Note: the PDK is modified. The flow below ran on ASAP7 with modified .lib files, in which the cells' delays, pin capacitances and power were randomly rescaled. The results are therefore not those of the original ASAP7. The other PDK files (.lef, .gds, wire RC) are unchanged.

## config.mk

```make
export PLATFORM = asap7
export DESIGN_NAME = fetch
export DESIGN_NICKNAME = d
export VERILOG_FILES = /design/src/rtl/fetch.sv
export SDC_FILE = /design/constraint.sdc
export NUM_CORES = 1
export LEC_CHECK = 0
export BUFFER_PORTS_ARGS = -buffer_cell BUFx2_ASAP7_75t_R
export CAP_MARGIN = 20
export CORE_ASPECT_RATIO = 0.8
export CORE_MARGIN = 1
export CORE_UTILIZATION = 57
export CORNER = TC
export DETAILED_ROUTE_END_ITERATION = 10
export GPL_TIMING_DRIVEN = 0
export PLACE_DENSITY_LB_ADDON = 0.3
export SETUP_SLACK_MARGIN = 15.0
export SYNTH_ARGS = -nofsm -noshare
export SYNTH_HDL_FRONTEND = slang
export SYNTH_SLANG_ARGS = --single-unit
export TC_NLDM_LIB_FILES = /design/modified/asap7sc7p5t_AO_RVT_TT_nldm_211120.lib /design/modified/asap7sc7p5t_INVBUF_RVT_TT_nldm_220122.lib /design/modified/asap7sc7p5t_OA_RVT_TT_nldm_211120.lib /design/modified/asap7sc7p5t_SIMPLE_RVT_TT_nldm_211120.lib /design/modified/asap7sc7p5t_SEQ_RVT_TT_nldm_220123.lib
```

## constraint.sdc

```tcl
# times in ps, capacitances in fF
create_clock -name clk_i -period 300 [get_ports clk_i]
set_clock_uncertainty 20 [all_clocks]
set_input_delay 45 -clock clk_i [delete_from_list [all_inputs] [get_ports clk_i]]
set_output_delay 45 -clock clk_i [all_outputs]
set_load 2 [all_outputs]
```

## src/rtl/fetch.sv

```systemverilog
// Instruction fetch stage: issues in-order memory requests at ctrl's PC, buffers returned
// words with their PC, pre-decodes register indices and hands {instr, pc} to decode.
module fetch #(
    parameter int unsigned AddrWidth   = 32,
    parameter int unsigned DataWidth   = 32,
    parameter int unsigned RfAddrWidth = 5,
    parameter int unsigned FifoDepth   = 2
) (
    input  logic                   clk_i,
    input  logic                   rst_i,
    input  logic                   softresetn_i,
    input  logic [AddrWidth-1:0]   pc_i,
    output logic                   i_m_hit_o,
    output logic                   i_m_req_o,
    output logic [AddrWidth-1:0]   i_m_addr_o,
    input  logic                   i_m_gnt_i,
    input  logic                   i_m_rvalid_i,
    input  logic [DataWidth-1:0]   i_m_rdata_i,
    output logic                   valid_o,
    input  logic                   ready_i,
    output logic [DataWidth-1:0]   instr_o,
    output logic [AddrWidth-1:0]   pc_o,
    output logic [RfAddrWidth-1:0] rs1_o,
    output logic [RfAddrWidth-1:0] rs2_o,
    output logic [RfAddrWidth-1:0] rd_o
);

    localparam int unsigned PtrWidth = $clog2(FifoDepth);
    localparam int unsigned CntWidth = PtrWidth + 1;
    localparam logic [CntWidth:0] DepthExt = (CntWidth + 1)'(FifoDepth);

    localparam logic [6:0] OpLui    = 7'b0110111;
    localparam logic [6:0] OpAuipc  = 7'b0010111;
    localparam logic [6:0] OpJal    = 7'b1101111;
    localparam logic [6:0] OpBranch = 7'b1100011;
    localparam logic [6:0] OpStore  = 7'b0100011;
    localparam logic [6:0] OpOp     = 7'b0110011;

    // Instruction buffer and the queue of PCs whose words are still in flight.
    logic [DataWidth-1:0] buf_instr_q [FifoDepth];
    logic [AddrWidth-1:0] buf_pc_q    [FifoDepth];
    logic [AddrWidth-1:0] pend_pc_q   [FifoDepth];

    logic [PtrWidth-1:0] buf_wptr_q, buf_wptr_d;
    logic [PtrWidth-1:0] buf_rptr_q, buf_rptr_d;
    logic [PtrWidth-1:0] pend_wptr_q, pend_wptr_d;
    logic [PtrWidth-1:0] pend_rptr_q, pend_rptr_d;
    logic [CntWidth-1:0] count_q, count_d;
    logic [CntWidth-1:0] outstanding_q, outstanding_d;
    logic [CntWidth-1:0] drop_q, drop_d;

    logic [CntWidth:0]   occupancy;
    logic [CntWidth:0]   drop_flush;
    logic                req;
    logic                hit;
    logic                valid;
    logic                xfer;
    logic                rsp_keep;
    logic                rsp_drop;
    logic                buf_push;
    logic [DataWidth-1:0] head_instr;
    logic [6:0]          opcode;

    // Buffered words plus words still owed by memory must fit in the buffer.
    assign occupancy  = {1'b0, count_q} + {1'b0, outstanding_q};
    assign req        = ~rst_i & softresetn_i & (occupancy < DepthExt);
    assign hit        = req & i_m_gnt_i;
    assign valid      = ~rst_i & (count_q != '0);
    assign xfer       = valid & ready_i;
    assign rsp_drop   = i_m_rvalid_i & (drop_q != '0);
    assign rsp_keep   = i_m_rvalid_i & (drop_q == '0);
    assign buf_push   = softresetn_i & rsp_keep;
    assign drop_flush = {1'b0, drop_q} + {1'b0, outstanding_q} - (CntWidth + 1)'(i_m_rvalid_i);

    assign i_m_req_o  = req;
    assign i_m_hit_o  = hit;
    assign i_m_addr_o = pc_i;

    always_comb begin
        buf_wptr_d    = buf_wptr_q;
        buf_rptr_d    = buf_rptr_q;
        pend_wptr_d   = pend_wptr_q;
        pend_rptr_d   = pend_rptr_q;
        count_d       = count_q;
        outstanding_d = outstanding_q;
        drop_d        = drop_q;
        if (!softresetn_i) begin
            // Everything still in flight becomes stale and must be discarded on return.
            buf_wptr_d    = '0;
            buf_rptr_d    = '0;
            pend_wptr_d   = '0;
            pend_rptr_d   = '0;
            count_d       = '0;
            outstanding_d = '0;
            drop_d        = drop_flush[CntWidth-1:0];
        end else begin
            if (buf_push) buf_wptr_d = buf_wptr_q + PtrWidth'(1);
            if (xfer) buf_rptr_d = buf_rptr_q + PtrWidth'(1);
            count_d = count_q + CntWidth'(buf_push) - CntWidth'(xfer);
            if (hit) pend_wptr_d = pend_wptr_q + PtrWidth'(1);
            if (rsp_keep) pend_rptr_d = pend_rptr_q + PtrWidth'(1);
            outstanding_d = outstanding_q + CntWidth'(hit) - CntWidth'(rsp_keep);
            if (rsp_drop) drop_d = drop_q - CntWidth'(1);
        end
    end

    always_ff @(posedge clk_i) begin
        if (rst_i) begin
            buf_wptr_q    <= '0;
            buf_rptr_q    <= '0;
            pend_wptr_q   <= '0;
            pend_rptr_q   <= '0;
            count_q       <= '0;
            outstanding_q <= '0;
            drop_q        <= '0;
        end else begin
            buf_wptr_q    <= buf_wptr_d;
            buf_rptr_q    <= buf_rptr_d;
            pend_wptr_q   <= pend_wptr_d;
            pend_rptr_q   <= pend_rptr_d;
            count_q       <= count_d;
            outstanding_q <= outstanding_d;
            drop_q        <= drop_d;
        end
    end

    // Storage needs no reset: outputs are masked whenever the buffer is empty.
    always_ff @(posedge clk_i) begin
        if (hit) begin
            pend_pc_q[pend_wptr_q] <= pc_i;
        end
        if (buf_push) begin
            buf_instr_q[buf_wptr_q] <= i_m_rdata_i;
            buf_pc_q[buf_wptr_q]    <= pend_pc_q[pend_rptr_q];
        end
    end

    assign valid_o    = valid;
    assign head_instr = valid ? buf_instr_q[buf_rptr_q] : '0;
    assign instr_o    = head_instr;
    assign pc_o       = valid ? buf_pc_q[buf_rptr_q] : '0;
    assign opcode     = head_instr[6:0];

    // An empty head reads as all-zero, so the indices fall to 0 without extra gating.
    always_comb begin
        rd_o  = RfAddrWidth'(head_instr[11:7]);
        rs1_o = RfAddrWidth'(head_instr[19:15]);
        rs2_o = '0;
        case (opcode)
            OpStore, OpBranch: begin
                rd_o  = '0;
                rs2_o = RfAddrWidth'(head_instr[24:20]);
            end
            OpOp: begin
                rs2_o = RfAddrWidth'(head_instr[24:20]);
            end
            OpLui, OpAuipc, OpJal: begin
                rs1_o = '0;
            end
            default: begin
            end
        endcase
    end

    always_ff @(posedge clk_i) begin
        if (!rst_i) begin
            assert (!(i_m_rvalid_i && outstanding_q == '0 && drop_q == '0));
            assert (softresetn_i || drop_flush <= DepthExt);
        end
    end

endmodule

```

## asap7_excerpts/config.mk

```make
# From asap7/config.mk (excerpt)
# A value set with ?= is a default, which the design's own settings replace.
export DONT_USE_CELLS          = *x1p*_ASAP7* *xp*_ASAP7*
export DONT_USE_CELLS          += SDF* ICG*
export IO_PLACER_H             ?= M4
export IO_PLACER_V             ?= M5
export PLACE_DENSITY ?= 0.60
export MIN_ROUTING_LAYER       ?= M2
export MIN_CLK_ROUTING_LAYER   ?= M4
export MAX_ROUTING_LAYER       ?= M7
```

## asap7_excerpts/tech.lef

```lef
# From asap7/lef/asap7_tech_1x_201209.lef (excerpt)
LAYER M2
  TYPE ROUTING ;
  DIRECTION HORIZONTAL ;
  WIDTH 0.018 ;
  PITCH 0.045 0.036 ;
END M2
LAYER M3
  TYPE ROUTING ;
  DIRECTION VERTICAL ;
  PITCH 0.036 ;
  WIDTH 0.018 ;
END M3
LAYER M4
  TYPE ROUTING ;
  DIRECTION HORIZONTAL ;
  PITCH 0.048 ;
  WIDTH 0.024 ;
END M4
LAYER M5
  TYPE ROUTING ;
  DIRECTION VERTICAL ;
  PITCH 0.048 ;
  WIDTH 0.024 ;
END M5
LAYER M6
  TYPE ROUTING ;
  DIRECTION HORIZONTAL ;
  PITCH 0.064 ;
  WIDTH 0.032 ;
END M6
LAYER M7
  TYPE ROUTING ;
  DIRECTION VERTICAL ;
  PITCH 0.064 ;
  WIDTH 0.032 ;
  TYPE ROUTING ;
  DIRECTION VERTICAL ;
END M7
# From asap7/lef/asap7sc7p5t_28_R_1x_220121a.lef (excerpt)
SITE asap7sc7p5t
  CLASS CORE ;
  SIZE 0.054 BY 0.270 ;
END asap7sc7p5t
```

## asap7_excerpts/setRC.tcl

```tcl
# From asap7/setRC.tcl (excerpt)
# kohm/um and fF/um, for estimates until the routed wires are extracted.
set_layer_rc -layer M2 -resistance 4.62311E-02 -capacitance 1.84542E-01
set_layer_rc -layer M3 -resistance 3.63251E-02 -capacitance 1.53955E-01
set_layer_rc -layer M4 -resistance 2.03083E-02 -capacitance 1.89434E-01
set_layer_rc -layer M5 -resistance 1.93005E-02 -capacitance 1.71593E-01
set_layer_rc -layer M6 -resistance 1.18619E-02 -capacitance 1.76146E-01
set_layer_rc -layer M7 -resistance 1.25311E-02 -capacitance 1.47030E-01
set_wire_rc -signal -resistance 3.23151E-02 -capacitance 1.73323E-01
set_wire_rc -clock -resistance 5.13971E-02 -capacitance 1.44549E-01
```

## asap7_excerpts/modified/cells.lib

```liberty
/* Modified .lib (not the original ASAP7 values) */
/* An excerpt, not the whole library; the values are the modified ones that the flow read. Cells:
   for some kinds of gate, the type with the most instances after synthesis of run 1. It also covers
   part of the worst setup path after synthesis of run 1. Some of that path's arcs have their delay
   table, with only the index points near the path's slews and loads. Of an arc's conditions, only
   those that set its delay on the path are kept. The other tables are samples, cut to their first
   index points. All files have the units and conditions of the first. Other cells, attributes and
   tables are omitted. */
/* /design/modified/asap7sc7p5t_AO_RVT_TT_nldm_211120.lib (modified) */
library (asap7sc7p5t_AO_RVT_TT_nldm_211120) {
  delay_model : table_lookup;
  capacitive_load_unit (1,ff);
  leakage_power_unit : "1pW";
  time_unit : "1ps";
  voltage_unit : "1V";
  nom_voltage : 0.7;
  lu_table_template (delay_template_7x7_x1) {
    variable_1 : input_net_transition;
    variable_2 : total_output_net_capacitance;
  }
  power_lut_template (power_template_7x7_x1) {
    variable_1 : input_transition_time;
    variable_2 : total_output_net_capacitance;
  }
  cell (AO21x1_ASAP7_75t_R) {
    area : 0.08748;
    leakage_power () {
      value : 41.2532;
    }
    pin (Y) {
      direction : output;
      function : "(A1 * A2) + (B)";
      max_capacitance : 46.08;
      internal_power () {
        related_pin : "B";
        when : "(!A1 * !A2)";
        rise_power (power_template_7x7_x1) {
          index_1 ("5, 10");
          index_2 ("0.72, 1.44");
          values ( \
            "0.0909648, 0.0946134", \
            "0.0872208, 0.0906633" \
          );
        }
      }
    }
    pin (A1) {
      direction : input;
      capacitance : 0.683911;
    }
    pin (A2) {
      direction : input;
      capacitance : 0.701125;
    }
    pin (B) {
      direction : input;
      capacitance : 0.702007;
    }
  }
  cell (AO21x2_ASAP7_75t_R) {
    area : 0.10206;
    pin (Y) {
      direction : output;
      function : "(A1 * A2) + (B)";
      max_capacitance : 92.16;
      timing () {
        related_pin : "B";
        timing_sense : positive_unate;
        timing_type : combinational;
        when : "(!A1 * A2)";
        cell_fall (delay_template_7x7_x1) {
          index_1 ("5, 10");
          index_2 ("2.88, 5.76");
          values ( \
            "22.7945, 27.3404", \
            "23.7888, 28.3332" \
          );
        }
      }
    }
    pin (A1) {
      direction : input;
      capacitance : 0.684297;
    }
    pin (A2) {
      direction : input;
      capacitance : 0.703314;
    }
    pin (B) {
      direction : input;
      capacitance : 0.704109;
    }
  }
}
/* /design/modified/asap7sc7p5t_INVBUF_RVT_TT_nldm_220122.lib (modified) */
library (asap7sc7p5t_INVBUF_RVT_TT_nldm_211120) {
  lu_table_template (delay_template_7x7_x1) {
    variable_1 : input_net_transition;
    variable_2 : total_output_net_capacitance;
  }
  cell (BUFx2_ASAP7_75t_R) {
    area : 0.0729;
    leakage_power () {
      value : 61.3917;
    }
    pin (Y) {
      direction : output;
      function : "A";
      max_capacitance : 92.16;
    }
    pin (A) {
      direction : input;
      capacitance : 0.630449;
    }
  }
  cell (BUFx6f_ASAP7_75t_R) {
    area : 0.1458;
    pin (Y) {
      direction : output;
      function : "A";
      max_capacitance : 184.32;
      timing () {
        related_pin : "A";
        timing_sense : positive_unate;
        timing_type : combinational;
        cell_rise (delay_template_7x7_x1) {
          index_1 ("10, 20");
          index_2 ("2.88, 5.76");
          values ( \
            "11.8223, 13.5622", \
            "14.2024, 15.9352" \
          );
        }
      }
    }
    pin (A) {
      direction : input;
      capacitance : 1.41939;
    }
  }
  cell (INVx1_ASAP7_75t_R) {
    area : 0.04374;
    leakage_power () {
      value : 27.6258;
    }
    pin (Y) {
      direction : output;
      function : "!A";
      max_capacitance : 46.08;
    }
    pin (A) {
      direction : input;
      capacitance : 0.694319;
    }
  }
  cell (INVx3_ASAP7_75t_R) {
    area : 0.0729;
    pin (Y) {
      direction : output;
      function : "!A";
      max_capacitance : 92.16;
      timing () {
        related_pin : "A";
        timing_sense : negative_unate;
        timing_type : combinational;
        cell_rise (delay_template_7x7_x1) {
          index_1 ("5, 10, 20, 40");
          index_2 ("2.88, 5.76");
          values ( \
            "6.29242, 9.41975", \
            "7.78407, 10.93", \
            "10.3428, 14.0145", \
            "14.0076, 19.0276" \
          );
        }
      }
    }
    pin (A) {
      direction : input;
      capacitance : 1.97888;
    }
  }
}
/* /design/modified/asap7sc7p5t_OA_RVT_TT_nldm_211120.lib (modified) */
library (asap7sc7p5t_OA_RVT_TT_nldm_211120) {
  lu_table_template (delay_template_7x7_x1) {
    variable_1 : input_net_transition;
    variable_2 : total_output_net_capacitance;
  }
  cell (OA211x2_ASAP7_75t_R) {
    area : 0.11664;
    leakage_power () {
      value : 72.8852;
    }
    pin (Y) {
      direction : output;
      function : "(A1 * B * C) + (A2 * B * C)";
      max_capacitance : 92.16;
      timing () {
        related_pin : "B";
        timing_sense : positive_unate;
        timing_type : combinational;
        when : "(A1 * !A2 * C)";
        cell_rise (delay_template_7x7_x1) {
          index_1 ("10, 20, 40");
          index_2 ("1.44, 2.88");
          values ( \
            "25.6252, 29.3945", \
            "27.8018, 31.5692", \
            "32.1004, 35.7984" \
          );
        }
      }
    }
    pin (A1) {
      direction : input;
      capacitance : 0.649162;
    }
    pin (A2) {
      direction : input;
      capacitance : 0.687488;
    }
    pin (B) {
      direction : input;
      capacitance : 0.52377;
    }
    pin (C) {
      direction : input;
      capacitance : 0.537924;
    }
  }
}
/* /design/modified/asap7sc7p5t_SIMPLE_RVT_TT_nldm_211120.lib (modified) */
library (asap7sc7p5t_SIMPLE_RVT_TT_nldm_211120) {
  lu_table_template (delay_template_7x7_x1) {
    variable_1 : input_net_transition;
    variable_2 : total_output_net_capacitance;
  }
  power_lut_template (power_template_7x7_x1) {
    variable_1 : input_transition_time;
    variable_2 : total_output_net_capacitance;
  }
  cell (AND2x2_ASAP7_75t_R) {
    area : 0.08748;
    leakage_power () {
      value : 98.8588;
    }
    pin (Y) {
      direction : output;
      function : "(A * B)";
      max_capacitance : 92.16;
      timing () {
        related_pin : "B";
        timing_sense : positive_unate;
        timing_type : combinational;
        cell_rise (delay_template_7x7_x1) {
          index_1 ("10, 20");
          index_2 ("1.44, 2.88, 5.76");
          values ( \
            "17.6753, 20.7038, 25.971", \
            "20.2357, 23.2419, 28.5247" \
          );
        }
      }
    }
    pin (A) {
      direction : input;
      capacitance : 0.488159;
    }
    pin (B) {
      direction : input;
      capacitance : 0.531585;
    }
  }
  cell (NAND2x1_ASAP7_75t_R) {
    area : 0.08748;
    leakage_power () {
      value : 64.7772;
    }
    pin (Y) {
      direction : output;
      function : "(!A) + (!B)";
      max_capacitance : 46.08;
      timing () {
        related_pin : "A";
        timing_sense : negative_unate;
        timing_type : combinational;
        cell_rise (delay_template_7x7_x1) {
          index_1 ("5, 10");
          index_2 ("0.72, 1.44, 2.88");
          values ( \
            "8.71676, 11.2067, 16.0632", \
            "10.1577, 12.7294, 17.5696" \
          );
        }
      }
    }
    pin (A) {
      direction : input;
      capacitance : 1.13871;
    }
    pin (B) {
      direction : input;
      capacitance : 1.13888;
    }
  }
  cell (NOR2x1_ASAP7_75t_R) {
    area : 0.08748;
    leakage_power () {
      value : 57.444;
    }
    pin (Y) {
      direction : output;
      function : "(!A * !B)";
      max_capacitance : 46.08;
      timing () {
        related_pin : "A";
        timing_sense : negative_unate;
        timing_type : combinational;
        cell_rise (delay_template_7x7_x1) {
          index_1 ("5, 10, 20");
          index_2 ("0.72, 1.44");
          values ( \
            "5.41275, 7.04902", \
            "6.28966, 7.93885", \
            "7.68195, 9.51706" \
          );
        }
      }
      internal_power () {
        related_pin : "B";
        rise_power (power_template_7x7_x1) {
          index_1 ("5, 10, 20");
          index_2 ("0.72, 1.44");
          values ( \
            "0.278259, 0.283712", \
            "0.269437, 0.277828", \
            "0.26338, 0.267851" \
          );
        }
      }
    }
    pin (A) {
      direction : input;
      capacitance : 1.3218;
    }
    pin (B) {
      direction : input;
      capacitance : 1.34268;
    }
  }
  cell (OR4x1_ASAP7_75t_R) {
    area : 0.10206;
    leakage_power () {
      value : 43.5252;
    }
    pin (Y) {
      direction : output;
      function : "(A) + (B) + (C) + (D)";
      max_capacitance : 46.08;
      timing () {
        related_pin : "A";
        timing_sense : positive_unate;
        timing_type : combinational;
        cell_rise (delay_template_7x7_x1) {
          index_1 ("5, 10, 20");
          index_2 ("0.72, 1.44, 2.88");
          values ( \
            "7.96293, 9.7717, 13.2073", \
            "8.96293, 10.7631, 14.2019", \
            "10.6827, 12.484, 15.9272" \
          );
        }
      }
    }
    pin (A) {
      direction : input;
      capacitance : 0.667716;
    }
    pin (B) {
      direction : input;
      capacitance : 0.618078;
    }
    pin (C) {
      direction : input;
      capacitance : 0.61351;
    }
    pin (D) {
      direction : input;
      capacitance : 0.6353;
    }
  }
  cell (XNOR2x2_ASAP7_75t_R) {
    area : 0.16038;
    leakage_power () {
      value : 92.2494;
    }
    pin (Y) {
      direction : output;
      function : "(A * B) + (!A * !B)";
      max_capacitance : 92.16;
      timing () {
        related_pin : "A";
        timing_sense : positive_unate;
        timing_type : combinational;
        when : "B";
        cell_rise (delay_template_7x7_x1) {
          index_1 ("5, 10");
          index_2 ("1.44, 2.88");
          values ( \
            "15.6409, 18.2805", \
            "16.4655, 19.1048" \
          );
        }
      }
    }
    pin (A) {
      direction : input;
      capacitance : 1.38117;
    }
    pin (B) {
      direction : input;
      capacitance : 1.33529;
    }
  }
}
/* /design/modified/asap7sc7p5t_SEQ_RVT_TT_nldm_220123.lib (modified) */
library (asap7sc7p5t_SEQ_RVT_TT_nldm_220123) {
  lu_table_template (delay_template_7x7) {
    variable_1 : input_net_transition;
    variable_2 : total_output_net_capacitance;
  }
  power_lut_template (passive_power_template_7x1) {
    variable_1 : input_transition_time;
  }
  cell (DFFHQNx1_ASAP7_75t_R) {
    area : 0.2916;
    leakage_power () {
      value : 135.545;
    }
    pin (QN) {
      direction : output;
      function : "IQN";
      max_capacitance : 46.08;
      timing () {
        related_pin : "CLK";
        timing_sense : non_unate;
        timing_type : rising_edge;
        cell_rise (delay_template_7x7) {
          index_1 ("5, 10, 20");
          index_2 ("0.72, 1.44, 2.88");
          values ( \
            "26.2559, 28.9848, 33.4291", \
            "27.2223, 29.9542, 34.3996", \
            "29.047, 31.7797, 36.2245" \
          );
        }
      }
    }
    pin (CLK) {
      direction : input;
      capacitance : 0.531704;
      internal_power () {
        when : "(!D * !QN)";
        fall_power (passive_power_template_7x1) {
          index_1 ("5, 10");
          values ( \
            "0.665651, 0.66167" \
          );
        }
      }
    }
    pin (D) {
      direction : input;
      capacitance : 0.625881;
    }
    ff (IQN,IQNN) {
      clocked_on : "CLK";
      next_state : "!D";
    }
  }
}
```

Results with the modified .lib:
# --- Word level (Yosys, flattened, before mapping) ---
# Memory sizes are Yosys's and may differ from the RTL's. A register that Yosys moved wholly into a read port is not among the register bits.
# Index checks and enable logic that the tools add are counted.
word_totals:
  regBits: 10
  mem_bits_rw: 192
  input_bits: 70
  memories: 3
memory_table:
  columns: ["memory", "words", "word_bits", "rd", "rd_ports_with_merged_regs", "wr", "line_no", "source"]
  rows:
  - ["buf_instr_q", 2, 32, 1, 1, 1, "40", "logic [DataWidth-1:0] buf_instr_q [FifoDepth];"]
  - ["buf_pc_q", 2, 32, 1, 1, 1, "41", "logic [AddrWidth-1:0] buf_pc_q [FifoDepth];"]
  - ["pend_pc_q", 2, 32, 1, 1, 1, "42", "logic [AddrWidth-1:0] pend_pc_q [FifoDepth];"]
classes:
  add_sub_neg: 12
  magnitude_cmp: 1
  n_eq_ne: 7
  mux: 17
  bitwise: 10
  reduce_logical: 7
op_table:
  columns: ["operator", "n"]
  rows:
  - ["$mux W32", 2]
  - ["$eq A7 B6 Y1 const B", 3]
  - ["$mux W5", 3]
  - ["$eq A7 B7 Y1 const B", 2]
  - ["$mux W1", 10]
  - ["$and A1 B1 Y1", 8]
  - ["$eq A7 B5 Y1 const B", 1]
  - ["$reduce_or A3 Y1", 2]
  - ["$sub A2 B1 Y2", 3]
  - ["$add A1 B1 Y1 const B", 4]
  - ["$add A2 B1 Y2", 2]
  - ["$mux W2", 2]
  - ["$reduce_bool A2 Y1", 2]
  - ["$reduce_or A2 Y1", 2]
  - ["$add A2 B2 Y3", 1]
  - ["$lt A3 B2 Y1 const B", 1]
  - ["$add A2 B2 Y2", 1]
  - ["$logic_not A2 Y1", 1]
  - ["$ne A2 B1 Y1 const B", 1]
  - ["$not A1 Y1", 2]
  - ["$sub A2 B1 Y2 const B", 1]

# --- Longest topological paths before layout ---
# Gate-level depths: netlist of run 1.
logic_depth:
  ltp_word: 6
  mapped_depth: 9
  ltp_nobuf: 6

# --- Worst setup path before layout of run 1 ---
# OpenSTA, ideal clock, no wires.
synth_timing:
  kind: "input-to-output"
  startpoint: "input port rst_i"
  endpoint: "output port rs2_o[1]"
  arrival_ps: 196.0
  required_time_ps: 235.0
  slack_ps: 39.0
  stages: 7
  cell_sequence: "AO21x2 > INVx3 > OA211x2 > BUFx6f > OA21x2 > AND4x2 > AND2x2"
synth_between:
  elab_chain_cells: 6
  elab_cells_between_ends: 8
  cone_classes: "eq/ne: 3; mux: 2; bitwise: 2; reduce/logical: 1"
synth_lines:
  columns: ["element", "line_no", "source"]
  rows:
  - ["start: declaration", "10", "input logic rst_i,"]
  - ["$not A1 Y1 *", "68", "assign valid = ~rst_i & (count_q != '0);"]
  - ["$and A1 B1 Y1 *", "68", null]
  - ["$mux W32 *", "139", "assign head_instr = valid ? buf_instr_q[buf_rptr_q] : '0;"]
  - ["named net instr_o[5]", "21", "output logic [DataWidth-1:0] instr_o,"]
  - ["$eq A7 B6 Y1 / $eq A7 B7 Y1 (equally long branches)", "149", "case (opcode)"]
  - ["$reduce_or A3 Y1 (no source line) *", null, null]
  - ["$mux W5 *", "149", null]
  - ["end: declaration", "24", "output logic [RfAddrWidth-1:0] rs2_o,"]
# The timed path passes the listed nets; every way through them passes the cells marked *.

# --- Worst setup path after layout of run 1 ---
layout_timing:
  startpoint: "register count_q[0]"
  endpoint: "output port rs2_o[3]"
layout_between:
  elab_chain_cells: 6
  elab_cells_between_ends: 8
  cone_classes: "eq/ne: 3; mux: 2; bitwise: 1; reduce/logical: 2"
layout_lines:
  columns: ["element", "line_no", "source"]
  rows:
  - ["start: declaration", "48", "logic [CntWidth-1:0] count_q, count_d;"]
  - ["start signal: assignment", "121", "count_q <= count_d;"]
  - ["$reduce_bool A2 Y1 *", "68", null]
  - ["$and A1 B1 Y1 *", "68", null]
  - ["$mux W32 *", "139", null]
  - ["$eq A7 B6 Y1 / $eq A7 B7 Y1 (equally long branches)", "149", null]
  - ["$reduce_or A3 Y1 (no source line)", null, null]
  - ["$mux W5 *", "149", null]
# Mark *: on every way between the ends. The rest lies on a longest branch, timed or not.

# --- Use of the excerpt's cells after synthesis of run 1 ---
synth_cells_by_type:
  columns: ["lib_cell", "n", "total_area_um2"]
  rows:
  - ["DFFHQNx1", 204, 59.486]
  - ["AO21x1", 200, 17.496]
  - ["NOR2x1", 196, 17.146]
  - ["NAND2x1", 101, 8.835]
  - ["INVx1", 100, 4.374]
  - ["BUFx2", 75, 5.468]
  - ["OA211x2", 62, 7.232]
  - ["AND2x2", 33, 2.887]
  - ["BUFx6f", 13, 1.895]
  - ["XNOR2x2", 5, 0.802]
  - ["OR4x1", 3, 0.306]
  - ["AO21x2", 1, 0.102]
  - ["INVx3", 1, 0.073]
  - ["types not in the excerpt (20)", 91, 10.089]
  - ["all cells", 1085, 136.192]

# --- Slew, load and delay along the worst setup path after synthesis of run 1 ---
# OpenSTA, ideal clock, no wires.
synth_launch:
  kind: "input-to-output"
  input_arrival_ps: 45.0
synth_path_arcs:
  columns: ["lib_cell", "arc", "edges", "input_slew_ps", "output_load_fF", "arc_delay_ps"]
  rows:
  - ["AO21x2", "B to Y", "fall to fall", 0.0, 4.79, 24.8]
  - ["INVx3", "A to Y", "fall to rise", 17.7, 5.46, 12.9]
  - ["OA211x2", "B to Y", "rise to rise", 16.3, 1.42, 26.9]
  - ["BUFx6f", "A to Y", "rise to rise", 13.0, 4.46, 13.5]
  - ["OA21x2", "B to Y", "rise to rise", 7.9, 0.57, 18.4]
  - ["AND4x2", "D to Y", "rise to rise", 7.8, 2.48, 33.4]
  - ["AND2x2", "B to Y", "rise to rise", 18.2, 2.00, 20.9]
synth_path_end:
  arrival_ps: 196.0
  required_time_ps: 235.0
  slack_ps: 39.0

Results with the modified .lib:
==> impl_metrics.yaml, run 1 <==
global_route:
  grt_pass1_vias: 9741
  track_usage_pct: 11.3
  grt_pass1_wl_mm: 4.53
  grt_max_degree: 13
  grt-ovfl-total: 0
worst_setup_path:
  worstSetupPathType: "register to output pin"
  arrival_ps: 267
  startpoint_type: "register"
  cp.required_ps: 235
  cp_max_fo: 5
  endpoint_kind: "output pin"
timing:
  finalCriticalPeriod_ps: 332
  fin_crit_sh_pct: 111
  rsz0062_at_grt: "true"
  slew_violations: 0
  fin_ws_ps: -32.2
  slew_headroom_pct: 84.1
  setup_viol: 60
  fmax_mhz: 3010
  worstMarginPinSlew_ps: 51.0
  hold_viol_final: 0
drt:
  drcViolationCount: 0
  drt_first_iter_violations: 240
  routed_wl_mm: 2.88
  drt_first_pass_iters: 4
  num_vias: 10300
  wl_per_cell_um: 1.83
  via_per_inst: 6.54
  antenna_left: 0
floorplanning:
  die_y_um: 15.8
  core_area_um2: 233
  pin_count: 184
  num_rows: 50
  dieWidth_um: 19.3
  fp.dieArea_um2: 305
  initial_utilization_pct: 58.6
clocking:
  cts.sinks: 204
  clock_latency_ps: 68
  cts_tree: "built"
  cts-buffers-inserted: 22
  cts.clk_slew.worst_paths_ps: 14
  ctsLongestPathBuffers: 3
  cts_root_buf: "BUFx4"
  h-tree-depth: 1
synth:
  yosys-top-cells-count: "DFFHQNx1, AO21x1, NOR2x1"
  synth_flop_cell: "DFFHQNx1"
  ys_seq_elements: 204
  yosysMostFrequentCell: "DFFHQNx1"
  synth_largest_area_cell: "DFFHQNx1"
  ys_warn_count: 1
  ys_seq_area_share_pct: 43.7
  syn_inst: 1085
  yosysUniqueCellTypes: 33
  synth_area_per_cell_um2: 0.126
  synth.area.top_cells: "DFFHQNx1, AO21x1, NOR2x1"
  netlist_area_um2: 136
  async_flop_share_pct: 0
  synth_fp_nets: 1155
  synth_top_area_share_pct: 43.7
power_and_ir_drop:
  power_uw: 3120
  p_per_area_nw_per_um2: 17900
  vdd_drop_max_mv: 5.10
  cellLeakagePower_uw: 0.0876
cells_and_area:
  fin_nets: 1533
  drive_gt1_share_pct: 44.1
  area.growth.synth_to_final_pct: 28.3
  n_antenna_cell: 0
  finish.utilization_pct: 75.1
placement:
  io_buffer_count: 181
  hpwlAfterDp_mm: 1.96
  place_congestion: 0.563
status:
  violations: "negative setup slack"
  status: "finished, violations left"
job:
  cap_viol_max_count: 0
min_path:
  hold_class: "primary input to register"
state kept, by name (all words and copies together), names as in the netlist, named ones only:
signal,flops
buf_pc_q,64
pend_wptr_q,1
outstanding_q,2
buf_wptr_q,1
buf_instr_q,64
pend_rptr_q,1
count_q,2
pend_pc_q,64
buf_rptr_q,1
drop_q,2
timing repair:
item                                    4_1_cts  5_1_grt
gates resized for setup                     145        3
pin swaps                                    30       22
setup buffers                                13        1
cloned                                        4        1
endpoints found under the hold margin       132       28
hold buffers                                134       20
endpoints found under the setup margin       78       76
critical path, stage by stage (launching register included):
cell and delay [ps]:
DFFHQNx1 30, BUFx6f 13, AO21x2 22, INVx4 9, OA211x2 26, BUFx6f 12
OA21x2 18, AND4x2 35, AND2x2 19, BUFx3 13
metrics by stage:
| stage | hold WS (ps) | std cells | TNS, ps | setup WS, ps | cell area, um^2 |
|---|---|---|---|---|---|
| 2_1_floorplan | 21.5 | 1085 | 0 | 39.0 | 136 |
| 3_3_place_gp | 22.6 | 1366 | -27.1 | -5.70 | 152 |
| 3_5_place_dp | 22.5 | 1366 | -30.7 | -6.29 | 152 |
| 4_1_cts | 0.505 | 1555 | -1106 | -36.5 | 173 |
| 5_1_grt | 0.00887 | 1577 | -1634 | -40.5 | 175 |
| 6_report | 1.85 | 1577 | -1047 | -32.2 | 175 |
final timing paths:
path	startpoint	endpoint	slack, ps	cells past startpoint
setup / recovery	count_q[0]	rs2_o[3]	-32	9
hold / removal	i_m_rdata_i[24]	buf_instr_q[0][24]	2	4
setup reg to reg	count_q[0]	pend_pc_q[0][7]	66	9
hold reg to reg	pend_pc_q[1][26]	pend_pc_q[1][26]	23	2
power by group:
group	switching (uW)	leakage [uW]	internal, uW
registers	210	0.0273	1390
clock network	294	0.00337	420
logic	328	0.0569	476
total	833	0.0876	2290
layer usage:
metal	up-vias	routed length (um)	GRT usage, %
M1	4215	-	-
M2	5378	1090	26.5
M3	600	1360	23.0
M4	123	320	2.98
M5	0	112	2.44
M6	0	0	0
M7	-	0	0
cell families (layout without fill, tap and decap cells):
group	Yosys count	after routing	share of synthesized area (%)
buf+inv	214	606	10.7
xor+xnor	6	6	0.707
simple gates	349	349	22.6
flops	204	204	43.7
compound gates	312	312	22.3
layout make-up:
cell class                 instances  area (um^2)
inverter                         103         4.59
tap                              100         2.92
sequential                       204         59.5
fill                            1104         57.8
timing repair buffer             354         28.1
clock buffer                      38         5.67
buffer                           111         11.8
multi-input combinational        667         62.2
cell usage in the layout, fill, tap and decap left out, types with 33 or more instances in the layout:
cell	synthesis	final
NAND2x1	101	101
BUFx3	13	101
AO21x1	200	200
NOR2x1	196	196
AND2x2	33	33
INVx1	100	99
OA211x2	62	62
BUFx2	75	325
DFFHQNx1	204	203
OA21x2	37	37
(Power assumes the default switching activity.)
==> inputs of run 2 (changes only) <==
MAX_ROUTING_LAYER = M5   (was default)
PLACE_DENSITY = 0.84   (was default)
PLACE_DENSITY_LB_ADDON = default   (was 0.3)
REMOVE_ABC_BUFFERS = 1   (was default)
Results with the modified .lib:
==> run 2 against run 1 <==
  * The flow still finishes with violations (negative setup slack)
  * Non-clock buffer count fell by 1
  * Core utilization rose by 3.7 points
  * Fmax rose by 2.1%
  * Count of clock-buffer cells in the layout fell by 3
  * Register-to-register slack got worse by 38 ps
  * Clock power barely moved
  * Wire length rose by 7.9%
  * Design area rose by 4.9%
  * Via count rose by 1.9%
  * Sequential power barely moved
  * Critical path type unchanged
  * Largest power group unchanged
==> impl_metrics.yaml, run 2 (synthesized netlist as in run 1, its figures left out) <==
status:
  status: "finished, violations left"
  violations: "negative setup slack"
timing:
  rsz0062_at_grt: "true"
  fmax_mhz: 3070
  holdWs_ps: 2.60
  worstMarginPinSlew_ps: 78.4
  fin_ws_ps: -25.5
  finalCriticalPeriod_ps: 326
  slew_violations: 0
  setup_viol: 51
  fin_crit_sh_pct: 109
  slew_headroom_pct: 75.5
  hold_viol_final: 0
cells_and_area:
  mostFrequentLayoutCell: "BUFx2"
  drive_gt1_share_pct: 47.0
  register_area_um2: 59.6
  area.growth.synth_to_final_pct: 34.6
  n_antenna_cell: 0
  reg.largest.list: "buf_instr_q x64, buf_pc_q x64, pend_pc_q x64"
  multi_input_area_um2: 64.6
  fin_nets: 1536
  final_cell_mix: "BUFx2, AO21x1, DFFHQNx1"
  fillers: 870
worst_setup_path:
  rr_endpoint: "pend_pc_q[1][14]"
  reg2reg_from: "count_q[1]"
  rr_worst_depth: 11
  cp_max_fo: 5
  arrival_ps: 261
  endpoint: "rs2_o[0]"
  worstSetupPathType: "register to output pin"
  endpoint_kind: "output pin"
  critPathLaunch: "count_q[1]"
  startpoint_type: "register"
  cp.required_ps: 235
  reg2reg_slack_ps: 28
global_route:
  grt_pass1_wl_mm: 4.58
  track_usage_pct: 14.8
  grt_pass1_vias: 9563
  grt-ovfl-total: 0
  grt_max_degree: 45
placement:
  dpl_worst_slack_ps: -57.9
  io_buffer_count: 183
  hpwlAfterDp_mm: 1.65
  place_congestion: 0.587
clocking:
  cts.sinks: 204
  cts_root_buf: "BUFx4"
  ctsLongestPathBuffers: 3
  cts-buffers-inserted: 22
  h-tree-depth: 1
  clock_latency_ps: 69
  cts_tree: "built"
  cts.clk_slew.worst_paths_ps: 13
floorplanning:
  initial_utilization_pct: 58.6
  core_area_um2: 233
  dieWidth_um: 19.3
  fp.dieArea_um2: 305
  die_y_um: 15.8
  pin_count: 184
  num_rows: 50
drt:
  routed_wl_mm: 3.11
  num_vias: 10500
  wirelength_m2_mm: 1.13
  via_per_inst: 6.66
  drt_first_pass_iters: 4
  drt_first_iter_violations: 168
  drcViolationCount: 0
  m4_length_um: 376
  wl_per_cell_um: 1.97
  antenna_left: 0
  dr_wl_m3_mm: 1.50
power_and_ir_drop:
  p_sw_share_pct: 27.1
  switchingPower_uw: 865
  power_uw: 3190
  vdd_drop_max_mv: 5.01
  pwr-share-seq_pct: 51.1
  cellLeakagePower_uw: 0.0994
  power.share.combinational_pct: 26.6
  p_per_area_nw_per_um2: 17400
  pwr-share-clk_pct: 22.3
  internal_power_uw: 2330
min_path:
  hold_class: "primary input to register"
job:
  cap_viol_max_count: 0
## run 2: changes by cell type in the layout (fill, tap and decap cells not counted), moves of 4 or more
cell | previous run | this run
NAND2x1 | 101 | 67
NAND2x2 | 0 | 34
BUFx3 | 101 | 84
BUFx12f | 11 | 24
BUFx10 | 2 | 13
BUFx4f | 10 | 1
BUFx16f | 0 | 8
BUFx6f | 25 | 18
BUFx2 | 325 | 321
DFFHQNx1 | 203 | 199
INVx8 | 0 | 4
## run 2: what timing repair did
item	CTS	global route
setup endpoints to repair	162	106
cloned	10	4
endpoints found under the hold margin	131	49
hold buffers	170	35
resized for setup	110	91
pin swaps	37	42
setup buffers	29	14
## run 2: worst min-delay path by stage
stage,startpoint,end,slack (ps),cells past startpoint
floorplan,buf_instr_q[0][0],buf_instr_q[0][0],22,2
global placement,buf_instr_q[0][4],buf_instr_q[0][4],23,2
detailed placement,buf_instr_q[0][3],buf_instr_q[0][3],22,2
CTS,pc_i[1],pend_pc_q[0][1],0.03,4
global route,i_m_rdata_i[31],buf_instr_q[0][31],-0.04,4
finish,i_m_rdata_i[31],buf_instr_q[1][31],3,4
## run 2: area by class of cell
class                      count  share of cell area, %
clock inverter                 1                 0.0557
timing repair inverter         4                  0.342
timing repair buffer         464                   24.7
sequential                   204                   32.5
multi-input combinational    667                   35.2
inverter                     103                   2.55
tap                          100                   1.59
clock buffer                  35                   2.99
## run 2: worst max-delay path, stage by stage (launching register included)
cell	delay [ps]
DFFHQNx2	34
AO21x2	31
INVx8	9
OA211x2	29
OA21x2	21
AND4x2	35
AND2x2	19
BUFx3	13
## run 2: routing by layer
metal	vias to the layer above	part of all wire, %	GRT usage (%)
M3	689	48	23.3
M5	0	3.2	2.18
M1	4219	-	-
M6	0	0	-
M2	5511	36	26.7
M4	96	12	3.09
M7	-	0	-
## run 2: stage by stage
step	util, %	std cells	cell area (um^2)	TNS, ps
after floorplan	-	974	126	-47588
after global placement	61.2	1257	142	-69519
after detailed placement	63.8	1280	148	-2335
after CTS	75.5	1525	176	-445
after global routing	78.8	1578	183	-1103
final	78.8	1578	183	-621
## run 2: power groups by stage
| stage | clock network [uW] | logic, uW | registers [uW] |
|---|---|---|---|
| CTS | 714 | 807 | 1620 |
| finish | 712 | 849 | 1630 |
| global route | 739 | 886 | 1640 |
| floorplan | 0 | 627 | 1620 |
| global placement | 0 | 702 | 1630 |
| detailed placement | 0 | 721 | 1630 |
==> inputs of run 3 (changes only) <==
BUFFER_PORTS_ARGS = -buffer_cell BUFx4_ASAP7_75t_R   (was -buffer_cell BUFx2_ASAP7_75t_R)
CORE_UTILIZATION = 55   (was 57)
PLACE_DENSITY = 0.82   (was 0.84)
Results with the modified .lib:
==> run 3 against run 2 <==
  * The run still ends with negative setup slack unresolved
  * Clock power is 3.5% higher
  * Flip-flop and latch count did not move
  * Non-clock buffer count shrank 77
  * Hold slack improved by 2.0 ps
  * Wire length decreased by 5.2%
  * Combinational power shrank 3.3%
  * Total power decreased by 0.30%
  * Count of clock-buffer cells in the layout rose by 3
  * Critical endpoint is now rs1_o[1]
  * Largest cell class unchanged
==> impl_metrics.yaml, run 3 (synthesized netlist as in run 1, its figures left out) <==
status:
  status: "finished, violations left"
  violations: "negative setup slack"
worst_setup_path:
  worst_path_dominant_cell_family: "compound AO/OA/AOI/OAI gates"
  slowest_stage: "DFFHQNx3"
  endpoint_kind: "output pin"
  slowest_delay_ps: 45
  startpoint_type: "register"
  reg2reg_slack_ps: 23
  rr_worst_depth: 8
  worstPathCellList: "BUFx6f > AND2x2 > AOI211x1 > OA211x2 > OAI21x1 > AND2x2 > BUFx6f"
  cp.required_ps: 235
  rr_endpoint: "pend_pc_q[0][5]"
  worstSetupPathType: "register to output pin"
  arrival_ps: 262
  cp_max_fo: 6
  path_buf_inv: 2
  reg2reg_from: "outstanding_q[0]"
timing:
  worstMarginPinSlew_ps: 81.3
  setup_viol: 39
  slew_headroom_pct: 74.6
  fin_crit_sh_pct: 109
  rsz0062_at_grt: "true"
  finalCriticalPeriod_ps: 327
  fmax_mhz: 3060
  fin_ws_ps: -27.3
  slew_violations: 0
  hold_viol_final: 0
  setup_tns_ps: -455
clocking:
  cts_tree: "built"
  clock_latency_ps: 69
  cts_root_buf: "BUFx4"
  ctsLongestPathBuffers: 3
  cts.sinks: 204
  cts.clk_slew.worst_paths_ps: 15
  h-tree-depth: 1
  cts-buffers-inserted: 22
drt:
  dr_wl_m3_mm: 1.40
  antenna_left: 0
  drt_first_iter_violations: 218
  wl_per_cell_um: 1.96
  routed_wl_mm: 2.95
  drcViolationCount: 0
  m4_length_um: 306
  wirelength_m2_mm: 1.16
  num_vias: 10000
  drt_first_pass_iters: 4
  via_per_inst: 6.65
power_and_ir_drop:
  pwr-share-seq_pct: 51.0
  p_sw_share_pct: 26.8
  cellLeakagePower_uw: 0.103
  p_per_area_nw_per_um2: 17400
  power.share.combinational_pct: 25.8
  pwr-share-clk_pct: 23.2
  internal_power_uw: 2330
  vdd_drop_max_mv: 5.84
  switchingPower_uw: 853
  power_uw: 3180
cells_and_area:
  fillers: 1040
  stdcell_count: 1507
  fin_nets: 1460
  mostFrequentLayoutCell: "AO21x1"
  drive_gt1_share_pct: 43.3
  reg.largest.list: "buf_instr_q x64, buf_pc_q x64, pend_pc_q x64"
  multi_input_area_um2: 63.7
  area.growth.synth_to_final_pct: 34.5
  register_area_um2: 59.6
  finalInstanceArea_um2: 183
  final_cell_mix: "AO21x1, DFFHQNx1, NOR2x1"
  n_antenna_cell: 0
placement:
  hpwlAfterDp_mm: 1.68
  place_area_um2: 154
  io_buffer_count: 183
  place_congestion: 0.579
  place_inst: 1281
global_route:
  grt_pass1_vias: 9048
  grt_max_degree: 65
  track_usage_pct: 13.2
  grt_pass1_wl_mm: 4.30
  grt-ovfl-total: 0
min_path:
  hp-start: "i_m_rdata_i[29]"
  holdPathStages: 4
  hold_end: "buf_instr_q[0][29]"
  hold_class: "primary input to register"
floorplanning:
  pin_count: 184
  dieWidth_um: 19.6
  core_area_um2: 242
  fp.dieArea_um2: 315
  die_y_um: 16.1
  initial_utilization_pct: 56.4
  num_rows: 51
job:
  cap_viol_max_count: 0
[run 3: cell type report]
cell class	instances	area share, %
timing repair inverter	5	0.398
multi-input combinational	667	34.8
timing repair buffer	387	24.9
sequential	204	32.5
clock inverter	1	0.0557
tap	102	1.62
inverter	103	2.56
clock buffer	38	3.18
[run 3: worst min-delay path, cell delays in order]
cell and delay (ps):
BUFx2 11, BUFx4 17, BUFx2 13, AO21x1 15
[run 3: how the worst max path moves through the flow]
stage	to	cells after the start	slack, ps
after floorplan	buf_wptr_q	3	-381
after global placement	buf_wptr_q	4	-487
after detailed placement	rs2_o[1]	8	-61
after CTS	rs2_o[0]	7	-29
after global routing	rs1_o[1]	7	-38
final	rs1_o[1]	7	-27
[run 3: repair_timing]
action                                  4_1_cts  5_1_grt
hold buffers                                134        0
endpoints found under the setup margin      120      116
endpoints found under the hold margin       132        0
resized for setup                            83      144
setup buffers                                16       21
pin swaps                                    21       43
gates cloned                                  5       11
[run 3: through the flow]
step	util (%)	setup slack, ps	hold WS [ps]
finish	75.8	-27.3	4.60
floorplan	-	-381	21.8
global route	75.8	-38.0	0.971
global placement	61.2	-487	22.7
detailed placement	63.7	-61.5	22.5
CTS	71.8	-29.4	2.11
[run 3: metal layers]
layer	part of all wire, %	vias to the layer above	track usage [%]
M3	47	582	19.8
M6	0	0	-
M1	-	4070	-
M2	39	5267	24.9
M7	0	-	-
M4	10	109	2.50
M5	3.0	0	2.19
[run 3: power by group through the flow]
stage,logic [uW],clock network [uW],registers (uW)
after global placement,722,0,1630
final,821,737,1620
after floorplan,627,0,1620
after CTS,789,739,1610
after detailed placement,742,0,1630
after global routing,858,764,1640
